==> config.mk <==
export PLATFORM = ihp-sg13g2
export DESIGN_NAME = calc_ctrl
export DESIGN_NICKNAME = d
export VERILOG_FILES = /design/src/rtl/calc_pkg.sv /design/src/rtl/calc_seq_mult.sv /design/src/rtl/calc_ctrl.sv
export SDC_FILE = /design/constraint.sdc
export NUM_CORES = 1
export LEC_CHECK = 0
export BUFFER_PORTS_ARGS = -buffer_cell sg13g2_buf_2
export CAP_MARGIN = 30
export CORE_ASPECT_RATIO = 0.7
export CORE_UTILIZATION = 48
export DETAILED_ROUTE_END_ITERATION = 12
export PLACE_DENSITY_LB_ADDON = 0.12
export REMOVE_ABC_BUFFERS = 1
export SYNTH_ARGS = -nofsm -noshare
export SYNTH_HDL_FRONTEND = slang
export SYNTH_SLANG_ARGS = --single-unit
==> constraint.sdc <==
create_clock -name clk -period 7.4 [get_ports clk]
set_input_delay 0.37 -clock clk [delete_from_list [all_inputs] [get_ports clk]]
set_output_delay 0.37 -clock clk [all_outputs]
set_load 0.005 [all_outputs]
==> src/rtl/calc_pkg.sv <==
// Shared types and constants for the signed keypad calculator controller.
// Latency: none (declarations only).
// Backpressure: none (declarations only).
package calc_pkg;

  typedef enum logic [2:0] {
    S_IDLE     = 3'd0,
    S_ENTRY_A  = 3'd1,
    S_OPERATOR = 3'd2,
    S_ENTRY_B  = 3'd3,
    S_COMPUTE  = 3'd4,
    S_DONE     = 3'd5
  } state_t;

  localparam logic [2:0] OP_NEG = 3'b001;
  localparam logic [2:0] OP_ADD = 3'b010;
  localparam logic [2:0] OP_SUB = 3'b011;
  localparam logic [2:0] OP_MUL = 3'b100;

  localparam int RADIX = 10;

  // Keypad codes at or above the radix are not digits.
  function automatic logic is_digit(input logic [3:0] key);
    return key < 4'(RADIX);
  endfunction

  // Only the four defined opcodes count as an operator event.
  function automatic logic is_opcode(input logic [2:0] op);
    return (op == OP_NEG) || (op == OP_ADD) || (op == OP_SUB) || (op == OP_MUL);
  endfunction

endpackage

==> src/rtl/calc_seq_mult.sv <==
// Signed shift-add multiplier, one multiplier bit per cycle, full 2*DATA_W product.
// Latency: start at edge E, done high during the cycle after edge E+DATA_W-1 (one cycle only).
// Backpressure: none; a new start restarts the unit, nRST low aborts it synchronously.
module calc_seq_mult #(
  parameter int DATA_W = 16
) (
  input  logic                  clk,
  input  logic                  nRST,
  input  logic                  start,
  input  logic [DATA_W-1:0]     a,
  input  logic [DATA_W-1:0]     b,
  output logic                  done,
  output logic [2*DATA_W-1:0]   product
);

  localparam int PW = 2 * DATA_W;
  localparam int CW = $clog2(DATA_W + 1);

  logic [PW-1:0]     acc;
  logic [PW-1:0]     mc_sh;
  logic [DATA_W-1:0] mp;
  logic [CW-1:0]     cnt;
  logic              run;
  logic [PW-1:0]     a_ext;

  assign a_ext = {{DATA_W{a[DATA_W-1]}}, a};

  // The multiplier's top bit carries negative weight, so its partial product is subtracted.
  function automatic logic [PW-1:0] step(input logic [PW-1:0] acc_i,
                                         input logic [PW-1:0] mc_i,
                                         input logic          bit_i,
                                         input logic          last_i);
    if (!bit_i) return acc_i;
    if (last_i) return acc_i - mc_i;
    return acc_i + mc_i;
  endfunction

  // Bit 0 is folded in on the start edge; the remaining DATA_W-1 bits follow one per cycle.
  always_ff @(posedge clk) begin
    if (!nRST) begin
      acc   <= '0;
      mc_sh <= '0;
      mp    <= '0;
      cnt   <= '0;
      run   <= 1'b0;
    end else if (start) begin
      acc   <= step({PW{1'b0}}, a_ext, b[0], 1'b0);
      mc_sh <= a_ext << 1;
      mp    <= b >> 1;
      cnt   <= CW'(1);
      run   <= 1'b1;
    end else if (run) begin
      if (cnt == CW'(DATA_W)) begin
        run <= 1'b0;
      end else begin
        acc   <= step(acc, mc_sh, mp[0], cnt == CW'(DATA_W - 1));
        mc_sh <= mc_sh << 1;
        mp    <= mp >> 1;
        cnt   <= cnt + 1'b1;
      end
    end
  end

  assign done    = run && (cnt == CW'(DATA_W));
  assign product = acc;

endmodule

==> src/rtl/calc_ctrl.sv <==
// Signed decimal calculator controller: keypad entry, negate/add/sub/mul, chaining; CALC_SAT_EN selects saturating results.
// Latency: digit 1 cycle after strobe sample, add/sub result 2 cycles after equal, multiply DATA_W+1 cycles after equal.
// Backpressure: none; events arriving in S_COMPUTE or in states where they have no meaning are dropped.
module calc_ctrl import calc_pkg::*; #(
  parameter int DATA_W     = 16,
  parameter int MAX_DIGITS = 5
) (
  input  logic              clk,
  input  logic              nRST,
  input  logic [3:0]        keypad_input,
  input  logic              read_input,
  input  logic [2:0]        operator_input,
  input  logic              equal_input,
  output logic              complete,
  output logic              busy,
  output logic              overflow,
  output logic [DATA_W-1:0] display_output,
  output state_t            tb_current_state
);

  localparam int CNT_W = $clog2(MAX_DIGITS + 1);
  localparam logic [DATA_W-1:0] HALF    = {1'b1, {(DATA_W-1){1'b0}}};
  localparam logic [DATA_W-1:0] MAXP    = {1'b0, {(DATA_W-1){1'b1}}};
  localparam logic [DATA_W+3:0] RADIX_W = (DATA_W+4)'(RADIX);
  localparam logic [DATA_W+3:0] HALF_W  = {4'b0000, HALF};

  state_t            state;
  logic              read_s, read_d, eq_s;
  logic [3:0]        key_s;
  logic [2:0]        op_s;
  logic [DATA_W-1:0] mag_a, mag_b;
  logic              sign_a, sign_b;
  logic [CNT_W-1:0]  cnt_a, cnt_b;
  logic [2:0]        opcode;
  logic [DATA_W-1:0] result;
  logic              ovf_r;

  logic              eq_ev, op_ev, dg_ev;
  logic              ent_b, cur_sign, dig_ok;
  logic [DATA_W-1:0] cur_mag, nxt_mag;
  logic [CNT_W-1:0]  cur_cnt;
  logic [DATA_W+3:0] nxt_w;
  logic [DATA_W-1:0] a_val, b_val;
  logic [DATA_W-1:0] sum_v, dif_v, alu_raw, alu_res, neg_res;
  logic              sum_o, dif_o, mul_o, alu_ovf, neg_o;
  logic [DATA_W-1:0] disp;
  logic              mul_start, mul_done;
  logic [2*DATA_W-1:0] mul_p;

  // Signed operand from magnitude and sign; a positive full-scale magnitude clamps to the largest positive value.
  function automatic logic [DATA_W-1:0] to_val(input logic [DATA_W-1:0] m, input logic s);
    if (s) return -m;
    if (m == HALF) return MAXP;
    return m;
  endfunction

  assign a_val = to_val(mag_a, sign_a);
  assign b_val = to_val(mag_b, sign_b);

  // All strobes are registered once, so priority resolves on aligned events: equal, then operator, then digit.
  always_comb begin
    eq_ev = eq_s;
    op_ev = !eq_s && is_opcode(op_s);
    dg_ev = !eq_s && !is_opcode(op_s) && read_s && !read_d && is_digit(key_s);
  end

  // Next magnitude for the operand currently being entered, and whether the digit fits.
  always_comb begin
    ent_b    = (state == S_OPERATOR) || (state == S_ENTRY_B);
    cur_mag  = ent_b ? mag_b  : mag_a;
    cur_sign = ent_b ? sign_b : sign_a;
    cur_cnt  = ent_b ? cnt_b  : cnt_a;
    nxt_w    = {4'b0000, cur_mag} * RADIX_W + {{DATA_W{1'b0}}, key_s};
    nxt_mag  = nxt_w[DATA_W-1:0];
    dig_ok   = (cur_cnt < CNT_W'(MAX_DIGITS)) && (nxt_w <= HALF_W);
  end

  // Raw arithmetic and overflow detection for the latched opcode.
  always_comb begin
    sum_v = a_val + b_val;
    sum_o = (a_val[DATA_W-1] == b_val[DATA_W-1]) && (sum_v[DATA_W-1] != a_val[DATA_W-1]);
    dif_v = a_val - b_val;
    dif_o = (a_val[DATA_W-1] != b_val[DATA_W-1]) && (dif_v[DATA_W-1] != a_val[DATA_W-1]);
    mul_o = !((&mul_p[2*DATA_W-1:DATA_W-1]) || !(|mul_p[2*DATA_W-1:DATA_W-1]));
    neg_o = (result == HALF);
    case (opcode)
      OP_SUB: begin
        alu_raw = dif_v;
        alu_ovf = dif_o;
      end
      OP_MUL: begin
        alu_raw = mul_p[DATA_W-1:0];
        alu_ovf = mul_o;
      end
      default: begin
        alu_raw = sum_v;
        alu_ovf = sum_o;
      end
    endcase
  end

`ifdef CALC_SAT_EN
  logic alu_neg;
  // Sign of the true result picks the saturation rail; add/sub only overflow when it matches A.
  always_comb begin
    alu_neg = (opcode == OP_MUL) ? mul_p[2*DATA_W-1] : a_val[DATA_W-1];
  end
`endif

  // Final result values: saturate on overflow when enabled, otherwise keep the wrapped low bits.
  always_comb begin
    alu_res = alu_raw;
    neg_res = -result;
`ifdef CALC_SAT_EN
    if (alu_ovf) alu_res = alu_neg ? HALF : MAXP;
    if (neg_o) neg_res = MAXP;
`endif
  end

  assign mul_start = eq_ev && (state == S_ENTRY_B) && (opcode == OP_MUL);

  calc_seq_mult #(
    .DATA_W (DATA_W)
  ) u_mult (
    .clk     (clk),
    .nRST    (nRST),
    .start   (mul_start),
    .a       (a_val),
    .b       (b_val),
    .done    (mul_done),
    .product (mul_p)
  );

  // Main FSM: operand entry, operator latch, compute and result/chaining handling.
  always_ff @(posedge clk) begin
    if (!nRST) begin
      state  <= S_IDLE;
      read_s <= 1'b0;
      read_d <= 1'b0;
      key_s  <= '0;
      op_s   <= '0;
      eq_s   <= 1'b0;
      mag_a  <= '0;
      mag_b  <= '0;
      sign_a <= 1'b0;
      sign_b <= 1'b0;
      cnt_a  <= '0;
      cnt_b  <= '0;
      opcode <= '0;
      result <= '0;
      ovf_r  <= 1'b0;
    end else begin
      read_s <= read_input;
      read_d <= read_s;
      key_s  <= keypad_input;
      op_s   <= operator_input;
      eq_s   <= equal_input;
      case (state)
        S_IDLE, S_ENTRY_A: begin
          if (op_ev) begin
            if (op_s == OP_NEG) begin
              sign_a <= ~sign_a;
              if (sign_a && (mag_a == HALF)) ovf_r <= 1'b1;
              state <= S_ENTRY_A;
            end else if (state == S_ENTRY_A) begin
              opcode <= op_s;
              state  <= S_OPERATOR;
            end
          end else if (dg_ev) begin
            state <= S_ENTRY_A;
            if (dig_ok) begin
              mag_a <= nxt_mag;
              cnt_a <= cnt_a + 1'b1;
              if (!cur_sign && (nxt_mag == HALF)) ovf_r <= 1'b1;
            end
          end
        end
        S_OPERATOR, S_ENTRY_B: begin
          if (eq_ev) begin
            if (state == S_ENTRY_B) state <= S_COMPUTE;
          end else if (op_ev) begin
            if (op_s == OP_NEG) begin
              sign_b <= ~sign_b;
              if (sign_b && (mag_b == HALF)) ovf_r <= 1'b1;
              state <= S_ENTRY_B;
            end else if (state == S_OPERATOR) begin
              opcode <= op_s;
            end
          end else if (dg_ev) begin
            state <= S_ENTRY_B;
            if (dig_ok) begin
              mag_b <= nxt_mag;
              cnt_b <= cnt_b + 1'b1;
              if (!cur_sign && (nxt_mag == HALF)) ovf_r <= 1'b1;
            end
          end
        end
        S_COMPUTE: begin
          if ((opcode != OP_MUL) || mul_done) begin
            result <= alu_res;
            if (alu_ovf) ovf_r <= 1'b1;
            state  <= S_DONE;
          end
        end
        S_DONE: begin
          if (op_ev) begin
            if (op_s == OP_NEG) begin
              result <= neg_res;
              if (neg_o) ovf_r <= 1'b1;
            end else begin
              sign_a <= result[DATA_W-1];
              mag_a  <= result[DATA_W-1] ? -result : result;
              cnt_a  <= '0;
              mag_b  <= '0;
              sign_b <= 1'b0;
              cnt_b  <= '0;
              ovf_r  <= 1'b0;
              opcode <= op_s;
              state  <= S_OPERATOR;
            end
          end else if (dg_ev) begin
            sign_a <= 1'b0;
            mag_b  <= '0;
            sign_b <= 1'b0;
            cnt_b  <= '0;
            opcode <= '0;
            result <= '0;
            ovf_r  <= 1'b0;
            state  <= S_ENTRY_A;
            if ({{DATA_W{1'b0}}, key_s} <= HALF_W) begin
              mag_a <= DATA_W'(key_s);
              cnt_a <= CNT_W'(1);
              if (DATA_W'(key_s) == HALF) ovf_r <= 1'b1;
            end else begin
              mag_a <= '0;
              cnt_a <= '0;
            end
          end
        end
        default: state <= S_IDLE;
      endcase
    end
  end

  // Display follows the operand being entered, holds B while computing, then shows the result.
  always_comb begin
    case (state)
      S_OPERATOR, S_ENTRY_B, S_COMPUTE: disp = b_val;
      S_DONE:                           disp = result;
      default:                          disp = a_val;
    endcase
  end

  assign display_output   = disp;
  assign complete         = (state == S_DONE);
  assign busy             = (state == S_COMPUTE);
  assign overflow         = ovf_r;
  assign tb_current_state = state;

endmodule

==> results of run 1 <==
## sequential cells by signal, indices dropped and copies added, names as in the netlist, 3 cells and up
register          count
key_s                 4
cnt_a                 3
result               16
mag_a                16
u_mult.mc_sh         31
opcode                3
u_mult.cnt            5
mag_b                16
u_mult.mp            15
cnt_b                 3
op_s                  3
u_mult.product       32
tb_current_state      3
## power breakdown
group / switching, uW / internal, uW / total (uW)
Combinational: 161 / 87.5 / 248
Sequential: 9.30 / 1160 / 1170
Clock: 369 / 960 / 1330
Total: 539 / 2210 / 2750
## worst register-to-register path, stage by stage (launching register included)
cell and delay [ns]:
dfrbpq_1 0.30, buf_1 0.22, nand2b_1 0.29, mux2_2 0.24
nand2b_1 0.20, a221oi_1 0.38, o21ai_1 0.18, o21ai_1 0.19
a21oi_1 0.13, mux2_1 0.15, xnor2_1 0.16, nand4_1 0.36
a21oi_1 0.23, nand4_1 0.16, nand3b_1 0.08, a22oi_1 0.09
nor4_2 0.18, nand3_1 0.31, buf_1 0.23, buf_1 0.18
nor4_2 0.14, nand3b_1 0.10
## area by class of cell
class,instances,area [sq um],area share [%]
clock buffer,49,2220,6.66
clock inverter,3,16.3,0.0490
inverter,75,408,1.22
multi-input combinational,2010,19900,59.8
sequential,157,7690,23.1
tie,157,1140,3.42
timing repair buffer,259,1940,5.81
## cells in the final DEF, fill, tap and decap left out
master / instances
mux2_2: 1
a21o_1: 53
nand3_1: 118
nor3_2: 3
nand3b_1: 21
or4_1: 14
inv_1: 78
nand2_2: 2
nor2b_2: 1
nor4_1: 25
nor4_2: 6
buf_16: 49
and4_1: 9
nor3_1: 96
nand4_1: 67
xor2_1: 55
xnor2_1: 136
nand2_1: 263
mux2_1: 42
nand2b_1: 75
a21oi_1: 255
nor2_2: 4
tiehi: 157
or2_1: 24
or3_1: 13
and2_1: 75
o21ai_1: 255
a21oi_2: 3
buf_2: 32
and3_1: 17
nor2b_1: 38
nor2_1: 237
a221oi_1: 55
buf_1: 227
a22oi_1: 47
dfrbpq_1: 157
## stage by stage
step                instance area [sq um]  worst slack [ns]  hold slack (ns)  std cells
finish                              33400              2.78            0.227       2710
global route                        33400              2.42            0.181       2710
CTS                                 33400              2.81            0.185       2710
detailed placement                  31100              2.83            0.267       2658
global placement                    31100              3.06            0.264       2658
floorplan                           29200              1.79            0.255       2399
## metal layers
layer	global-route usage (%)	vias up	share of wire [%]	routed length, microns
Metal2	24.4	8181	45	33300
Metal4	0.0611	27	3.2	2390
Metal3	21.1	503	51	38100
Metal5	0.387	-	1.1	828
Metal1	-	9024	-	-
## cell families (layout without fill, tap and decap cells)
group	after synthesis	count (layout)	synth area share, %
buf+inv	448	386	11.5
compound gates	668	668	21.3
other cells	1	157	0.0232
simple gates	1108	1108	31.2
mux	43	43	2.50
flops	157	157	24.6
xor+xnor	191	191	8.88
## worst paths after layout
check	to	slack, ns	cells past startpoint
hold / removal	key_s[2]	0.23	2
setup / recovery	mag_b[1]	2.78	21
setup reg to reg	mag_b[1]	2.78	21
hold reg to reg	read_d	0.27	1
==> flow_metrics.py, run 1 <==
metrics = {
    "synth": {
        "synth_top_area_share_pct": 24.6,
        "ys_ff_latch": 157,
        "synth_most_common_cell": "buf_1",
        "synth_cells": 2616,
        "syn-cell-area_sq_mm": 0.0312,
        "synth_cell_types": 38,
        "avgSynthCellArea_sq_um": 11.9,
        "ys_seq_area_share_pct": 24.6,
        "ys_dominant_reg_cell": "dfrbpq_1",
        "synth_common_cells": "buf_1 (283), nand2_1 (263), a21oi_1 (255), o21ai_1 (255), nor2_1 (237)",
        "ys_warn_count": 1,
        "yosys.area.top_type": "dfrbpq_1",
        "synthTopCellsByArea": "dfrbpq_1 (25%), a21oi_1 (7.4%), o21ai_1 (7.4%), buf_1 (6.6%), xnor2_1 (6.3%)",
    },
    "clock_tree": {
        "clock_latency_ns": 0.30,
        "cts_made_buffers": 49,
        "htreeDepth": 5,
        "cts_tree": "done",
        "clk_pin_slew_worst_paths_ns": 0.02,
        "clockBufferDepth": 3,
        "cts_num_sinks": 157,
        "cts_hold_buf": 0,
        "root_buffer": "buf_16",
        "postCtsSetupRepairBufs": 0,
        "postCtsResizedCells": 0,
    },
    "critical_path": {
        "reg2reg_from": "tb_current_state[1]",
        "critPathLaunch": "tb_current_state[1]",
        "crit_type": "reg -> reg",
        "path_cells": "buf_1 -> nand2b_1 -> mux2_2 -> nand2b_1 -> a221oi_1 -> o21ai_1 -> o21ai_1 -> a21oi_1 -> mux2_1 -> xnor2_1 -> nand4_1 -> a21oi_1 -> nand4_1 -> nand3b_1 -> a22oi_1 -> nor4_2 -> nand3_1 -> buf_1 -> buf_1 -> nor4_2 -> nand3b_1",
        "critPathMostFrequentCell": "buf_1",
        "critPathTopFamily": "simple AND/OR/NAND/NOR gates",
        "path_buf_inv": 3,
        "path_max_fanout": 8,
        "startpoint_type": "register",
        "critPathArrivalTime_ns": 4.79,
        "cp_slowest_cell": "a221oi_1",
        "critPathCaptureType": "register",
        "critPathMaxStageDelay_ns": 0.38,
        "critPathRequiredTime_ns": 7.57,
    },
    "timing": {
        "drv_fanout": 1,
        "min_period_ns": 4.62,
        "max_slew.worst_pin.slew_ns": 0.753,
        "relSlewSlack_pct": 70.0,
        "setup-tns-final_ns": 0,
        "rsz0062_at_grt": "no",
        "fin_crit_sh_pct": 62.4,
        "hold_violations": 0,
        "skew_ns": 0.00752,
        "max_freq_mhz": 217,
        "finalSetupViolCount": 0,
        "slew_violations": 0,
    },
    "min_path": {
        "worstHoldStart": "keypad_input[2]",
        "min_path_type": "in -> reg",
    },
    "die": {
        "initial_core_util_pct": 48.5,
        "die_height_microns": 248,
        "io_pins": 33,
        "die_area_sq_mm": 0.0844,
        "coreArea_sq_mm": 0.0644,
        "fp-row-count": 56,
        "die_w_microns": 340,
        "taps": 0,
    },
    "finish": {
        "fillers": 3927,
        "nets": 2720,
        "utilization_pct": 51.8,
        "syn2layout_area_growth_pct": 6.81,
        "drive_gt1_share_pct": 3.73,
        "n_antenna_cell": 0,
    },
    "global_routing": {
        "gr-total-overflow": 0,
        "grt_pass1_wl_microns": 116000,
        "grt_max_degree": 17,
        "grt_use_total_pct": 11.5,
        "antenna_found_initial": 0,
        "grt_pass1_vias": 17251,
    },
    "status": {
        "violations": "fanout limit",
        "status": "finished, violations left",
    },
    "detailed_routing": {
        "routed_wl_microns": 74700,
        "dr_total_vias": 17735,
        "drt_iter0_drc": 1168,
        "wl_per_cell_microns": 27.6,
        "ant_nets": 0,
        "viasPerCell": 6.54,
        "drt_pre_antenna_iters": 5,
        "drc": 0,
    },
    "placed_design": {
        "place.gp.congestion": 0.489,
        "port_buffers": 32,
        "dp_hpwl_microns": 60000,
    },
    "power_and_ir_drop": {
        "p_per_area_mw_per_mm2": 82.5,
        "ir_drop_mv": 2.39,
        "leakage_uw": 2.08,
        "power.total_uw": 2750,
    },
    "job": {
        "maxCapViolations": 0,
    },
}
(Power assumes the default switching activity.)
==> run 2, diff against run 1 <==
==> constraint.sdc (replaced) <==
create_clock -name clk -period 4 [get_ports clk]
set_input_delay 0.2 -clock clk [delete_from_list [all_inputs] [get_ports clk]]
set_output_delay 0.2 -clock clk [all_outputs]
set_load 0.005 [all_outputs]
==> run 2 against run 1 <==
Against the previous run: the run still ends with fanout limit unresolved; global-route usage grew 0.19 points; design area grew 0.94%; worst setup slack lost 2.5 ns; clock-buffer cell count is the same; die area is the same; clock skew is essentially flat; power grew 85%; critical endpoint is now overflow; clock power grew 85%; hold slack lost 0.17 ns; fmax grew 23%; flip-flop and latch count is the same; largest power group unchanged; via count grew 1.2%; largest cell class unchanged.
==> flow_metrics.py, run 2 (same netlist as run 1, synthesis figures left out) <==
metrics = {
    "detailed_routing": {
        "wl_per_cell_microns": 27.7,
        "drt_iter0_drc": 1112,
        "drc": 0,
        "dr_total_vias": 17956,
        "viasPerCell": 6.54,
        "ant_nets": 0,
        "drt_pre_antenna_iters": 5,
        "routed_wl_microns": 76100,
    },
    "timing": {
        "relSlewSlack_pct": 77.2,
        "min_period_ns": 3.74,
        "skew_ns": 0.00725,
        "rsz0062_at_grt": "no",
        "drv_fanout": 1,
        "whs_ns": 0.0545,
        "slew_violations": 0,
        "setup-tns-final_ns": 0,
        "finalSetupViolCount": 0,
        "max_freq_mhz": 267,
        "max_slew.worst_pin.slew_ns": 0.573,
        "fin_crit_sh_pct": 93.5,
        "hold_violations": 0,
    },
    "finish": {
        "final_cell_mix": "nand2_1 (262), o21ai_1 (255), a21oi_1 (254), buf_1 (249), nor2_1 (237)",
        "final_area_sq_mm": 0.0337,
        "largest_reg_flops": 32,
        "fillers": 3867,
        "layout_commonest_cell": "nand2_1",
        "drive_gt1_share_pct": 4.30,
        "n_antenna_cell": 0,
        "utilization_pct": 52.3,
        "nets": 2756,
        "finalNonFillerCells": 2746,
        "syn2layout_area_growth_pct": 7.81,
    },
    "placed_design": {
        "dp_cells": 2675,
        "port_buffers": 32,
        "post_dp_cell_area_sq_mm": 0.0313,
        "dp_hpwl_microns": 60800,
        "place.gp.congestion": 0.504,
    },
    "critical_path": {
        "critPathRequiredTime_ns": 4.15,
        "path_cells": "buf_1 -> or4_1 -> nor3_1 -> a21oi_1 -> o21ai_1 -> buf_2 -> buf_1 -> a221oi_1 -> o21ai_1 -> nand3_1 -> a21o_1 -> a21o_1 -> a221oi_1 -> nor3_1 -> a221oi_1 -> nor2b_1 -> o21ai_1 -> a21oi_1 -> mux2_1 -> a221oi_1 -> nor3_1",
        "startpoint_type": "register",
        "critPathLaunch": "mag_b[1]",
        "cp_slowest_cell": "or4_1",
        "critPathTopFamily": "compound AO/OA/AOI/OAI gates",
        "path_buf_inv": 3,
        "reg2reg_from": "mag_b[1]",
        "path_max_fanout": 7,
        "critPathMaxStageDelay_ns": 0.31,
        "critPathCaptureType": "register",
        "critPathMostFrequentCell": "a221oi_1",
        "crit_type": "reg -> reg",
        "critPathArrivalTime_ns": 3.89,
    },
    "clock_tree": {
        "htreeDepth": 5,
        "cts_hold_buf": 0,
        "root_buffer": "buf_16",
        "clock_latency_ns": 0.30,
        "cts_made_buffers": 49,
        "clk_pin_slew_worst_paths_ns": 0.02,
        "clockBufferDepth": 3,
        "cts_num_sinks": 157,
        "cts_tree": "done",
    },
    "min_path": {
        "min_path_type": "in -> reg",
        "worstHoldStart": "keypad_input[2]",
    },
    "global_routing": {
        "gr-total-overflow": 0,
        "grt_max_degree": 17,
        "antenna_found_initial": 0,
        "grt_use_total_pct": 11.6,
        "grt_pass1_wl_microns": 117000,
        "grt_pass1_vias": 17348,
    },
    "power_and_ir_drop": {
        "p_per_area_mw_per_mm2": 152,
        "ir_drop_mv": 5.78,
        "leakage_uw": 2.07,
    },
    "die": {
        "fp-row-count": 56,
        "coreArea_sq_mm": 0.0644,
        "initial_core_util_pct": 48.5,
        "die_height_microns": 248,
        "die_area_sq_mm": 0.0844,
        "io_pins": 33,
        "taps": 0,
        "die_w_microns": 340,
    },
    "job": {
        "maxCapViolations": 0,
    },
    "status": {
        "violations": "fanout limit",
        "status": "finished, violations left",
    },
}
==> run 2: changes by cell type in the layout (fill, tap and decap cells not counted) <==
| cell | before | now |
|---|---|---|
| buf_4 | 0 | 3 |
| buf_2 | 32 | 43 |
| and4_2 | 0 | 1 |
| nand2_2 | 2 | 3 |
| nand2_1 | 263 | 262 |
| a21oi_2 | 3 | 4 |
| a21oi_1 | 255 | 254 |
| and4_1 | 9 | 8 |
| buf_1 | 227 | 249 |
==> run 2: worst register-to-register path: stages, from the launching register on <==
cell,delay [ns]
dfrbpq_1,0.21
buf_1,0.13
or4_1,0.31
nor3_1,0.20
a21oi_1,0.26
o21ai_1,0.15
buf_2,0.13
buf_1,0.15
a221oi_1,0.10
o21ai_1,0.07
nand3_1,0.21
a21o_1,0.21
a21o_1,0.14
a221oi_1,0.15
nor3_1,0.13
a221oi_1,0.21
nor2b_1,0.10
o21ai_1,0.20
a21oi_1,0.16
mux2_1,0.16
a221oi_1,0.08
nor3_1,0.13
==> run 2: timing repair <==
item,CTS,global route
setup endpoints to repair,0,39
resized for setup,0,4
setup buffers,0,19
==> run 2: where the power goes <==
part / switching [uW] / internal [uW]
Combinational: 305 / 165
Sequential: 17.4 / 2150
Clock: 686 / 1780
==> run 2: per-layer routing <==
layer   vias up  routed length (microns)  global-route usage, %
Metal1     9104                        -                      -
Metal2     8263                    34000                   25.0
Metal3      567                    39300                   21.7
Metal4       22                     2670                      0
Metal5        -                      134                      0
==> run 2: final cells by class <==
class                      instances  area (sq um)  area share, %
clock buffer                      49          2220           6.60
clock inverter                     3          16.3         0.0485
inverter                          75           408           1.21
multi-input combinational       2010         20000           59.3
sequential                       157          7690           22.8
tie                              157          1140           3.38
timing repair buffer             295          2240           6.65
==> run 2: worst paths after layout <==
path | to | slack (ns) | depth (start not counted)
max reg2reg | overflow | 0.26 | 21
min | key_s[2] | 0.05 | 2
min reg2reg | read_d | 0.27 | 1
max | overflow | 0.26 | 21
==> run 2: per-stage QoR <==
step	setup WS, ns	total power, uW
6_report	0.260	5100
5_1_grt	0.00909	5240
4_1_cts	0.116	5100
3_5_place_dp	0.144	2640
3_3_place_gp	0.158	2640
2_1_floorplan	-1.61	2480
==> run 3, diff against run 2 <==
--- a/config.mk
+++ b/config.mk
@@ -14,4 +14,5 @@
 export REMOVE_ABC_BUFFERS = 1
 export SYNTH_ARGS = -nofsm -noshare
 export SYNTH_HDL_FRONTEND = slang
+export SYNTH_HIERARCHICAL = 1
 export SYNTH_SLANG_ARGS = --single-unit
==> run 3 against run 2 <==
Against the previous run: synthesized cell count shrank 1.5%; design area is essentially flat; flip-flop and latch count is the same; register-to-register slack is essentially flat; largest cell class unchanged; the run still ends with fanout limit unresolved; clock skew grew 0.0011 ns; largest power group unchanged; critical path type unchanged.
==> flow_metrics.py, run 3 <==
metrics = {
    "status": {
        "status": "finished, violations left",
        "violations": "fanout limit",
    },
    "timing": {
        "fin_crit_sh_pct": 93.2,
        "rsz0062_at_grt": "no",
        "finalSetupViolCount": 0,
        "max_freq_mhz": 268,
        "min_period_ns": 3.73,
        "drv_fanout": 1,
        "hold_violations": 0,
        "relSlewSlack_pct": 76.5,
        "whs_ns": 0.0547,
        "slew_violations": 0,
        "max_slew.worst_pin.slew_ns": 0.588,
        "skew_ns": 0.00838,
    },
    "detailed_routing": {
        "metal4WireLength_microns": 2570,
        "dr_total_vias": 17898,
        "top_layer_used": "Metal5",
        "drt_pre_antenna_iters": 5,
        "ant_nets": 0,
        "routed_wl_microns": 78700,
        "viasPerCell": 6.62,
        "drc": 0,
        "wirelength_metal2_microns": 32600,
        "metal3_length_microns": 43300,
        "wl_per_cell_microns": 29.1,
        "drt_iter0_drc": 1005,
    },
    "synth": {
        "synth_common_cells": "o21ai_1 (261), nand2_1 (259), nor2_1 (241), a21oi_1 (234), buf_1 (225)",
        "ys_seq_area_share_pct": 24.5,
        "yosys.area.top_type": "dfrbpq_1",
        "ys_ff_latch": 157,
        "avgSynthCellArea_sq_um": 12.2,
        "syn-cell-area_sq_mm": 0.0314,
        "ys_dominant_reg_cell": "dfrbpq_1",
        "synthTopCellsByArea": "dfrbpq_1 (24%), o21ai_1 (7.5%), a21oi_1 (6.8%), xnor2_1 (6.4%), nand2_1 (6.0%)",
        "synth_most_common_cell": "o21ai_1",
        "ys_warn_count": 4,
        "synth_cell_types": 42,
        "synth_top_area_share_pct": 24.5,
        "synth_cells": 2577,
    },
    "die": {
        "die_height_microns": 249,
        "die_w_microns": 341,
        "fp-row-count": 56,
        "io_pins": 33,
        "coreArea_sq_mm": 0.0646,
        "taps": 0,
        "die_area_sq_mm": 0.0849,
        "initial_core_util_pct": 48.7,
    },
    "clock_tree": {
        "cts_made_buffers": 49,
        "root_buffer": "buf_16",
        "cts_hold_buf": 0,
        "clockBufferDepth": 3,
        "postCtsResizedCells": 0,
        "clk_pin_slew_worst_paths_ns": 0.02,
        "htreeDepth": 5,
        "postCtsSetupRepairBufs": 0,
        "clock_latency_ns": 0.30,
        "cts_num_sinks": 157,
        "cts_tree": "done",
    },
    "power_and_ir_drop": {
        "comb_power_share_pct": 16.6,
        "p_per_area_mw_per_mm2": 167,
        "ir_drop_mv": 32.3,
        "leakage_uw": 2.08,
        "power.total_uw": 5610,
        "p_int_uw": 4280,
        "netSwitchingFraction_pct": 23.6,
        "p_clk_share_pct": 43.9,
        "net-switching-power_uw": 1320,
        "power_frac_seq_pct": 39.6,
    },
    "global_routing": {
        "gr-total-overflow": 0,
        "grt_max_degree": 17,
        "grt_pass1_vias": 17793,
        "grt_pass1_wl_microns": 121000,
        "grt_use_total_pct": 12.0,
        "antenna_found_initial": 0,
    },
    "critical_path": {
        "path_max_fanout": 7,
        "crit_type": "reg -> reg",
        "critPathArrivalTime_ns": 3.88,
        "path_cells": "nor4_2 -> buf_1 -> a21oi_1 -> nor3_1 -> nor4_1 -> a221oi_1 -> nand3_1 -> a221oi_1 -> o21ai_1 -> nor2_1 -> nor3_1 -> o21ai_1 -> mux2_1 -> o21ai_1 -> nand3_1 -> a221oi_1",
        "cp_slowest_cell": "nor4_2",
        "critPathTopFamily": "compound AO/OA/AOI/OAI gates",
        "path_buf_inv": 1,
        "startpoint_type": "register",
        "critPathRequiredTime_ns": 4.15,
        "critPathCaptureType": "register",
        "critPathMaxStageDelay_ns": 0.46,
    },
    "placed_design": {
        "place.gp.congestion": 0.505,
        "dp_cells": 2652,
        "port_buffers": 32,
        "dp_hpwl_microns": 63600,
    },
    "finish": {
        "drive_gt1_share_pct": 4.44,
        "syn2layout_area_growth_pct": 7.10,
        "layout_commonest_cell": "o21ai_1",
        "fillers": 3882,
        "final_cell_mix": "o21ai_1 (261), nand2_1 (259), nor2_1 (241), a21oi_1 (234), buf_1 (219)",
        "nets": 2714,
        "largest_reg_flops": 32,
        "finalNonFillerCells": 2704,
        "n_antenna_cell": 0,
    },
    "min_path": {
        "min_path_type": "in -> reg",
    },
    "job": {
        "maxCapViolations": 0,
    },
}
[run 3: worst reg2reg max path: stages, from the launching register on]
cell      delay (ns)
dfrbpq_1        0.26
nor4_2          0.46
buf_1           0.29
a21oi_1         0.09
nor3_1          0.13
nor4_1          0.08
a221oi_1        0.46
nand3_1         0.34
a221oi_1        0.27
o21ai_1         0.17
nor2_1          0.19
nor3_1          0.08
o21ai_1         0.19
mux2_1          0.22
o21ai_1         0.09
nand3_1         0.10
a221oi_1        0.15
[run 3: cell type report]
cell class,count,area [sq um],share of cell area (%)
multi-input cells,1976,20100,59.6
flip-flops and latches,157,7690,22.8
clock buffers,49,2220,6.60
repair buffers,258,1950,5.79
tie cells,157,1140,3.38
inverters,104,570,1.69
clock inverters,3,16.3,0.0485
[run 3: worst paths after layout]
check | from | slack [ns] | end | cells after the start
max | u_mult/mc_sh[4] | 0.27 | u_mult/product[17] | 16
min | keypad_input[3] | 0.05 | key_s[3] | 2
max reg2reg | u_mult/mc_sh[4] | 0.27 | u_mult/product[17] | 16
min reg2reg | read_s | 0.27 | read_d | 1
[run 3: stage by stage]
step,TNS [ns],instance area (sq um),util (%),setup slack [ns]
after detailed placement,0,31400,48.6,0.477
after global routing,0,33700,52.1,0.0736
after global placement,0,31400,48.6,0.574
after floorplan,-10.28,29500,-,-0.389
final,0,33700,52.1,0.270
after CTS,0,33700,52.1,0.453
[run 3: logic make-up after synthesis]
family / count (synthesis) / share of synthesized area [%]
XOR/XNOR: 189 / 8.73
AO/OA/AOI/OAI: 692 / 22.3
multiplexers: 70 / 4.10
flip-flops: 157 / 24.5
AND/OR/NAND/NOR: 1025 / 28.7
other: 2 / 0.0462
buffers and inverters: 442 / 11.6
[run 3: power by group through the flow]
| stage | Combinational (uW) | Clock, uW | Sequential, uW |
|---|---|---|---|
| after floorplan | 576 | 0 | 2250 |
| after global placement | 893 | 0 | 2230 |
| after detailed placement | 910 | 0 | 2230 |
| after CTS | 915 | 2480 | 2220 |
| after global routing | 1030 | 2560 | 2220 |
| final | 930 | 2460 | 2220 |
[run 3: per-layer routing]
| layer | up-vias | GRT usage (%) |
|---|---|---|
| Metal3 | 513 | 24.2 |
| Metal5 | - | 0 |
| Metal4 | 19 | 0.152 |
| Metal2 | 8327 | 23.4 |
| Metal1 | 9039 | - |
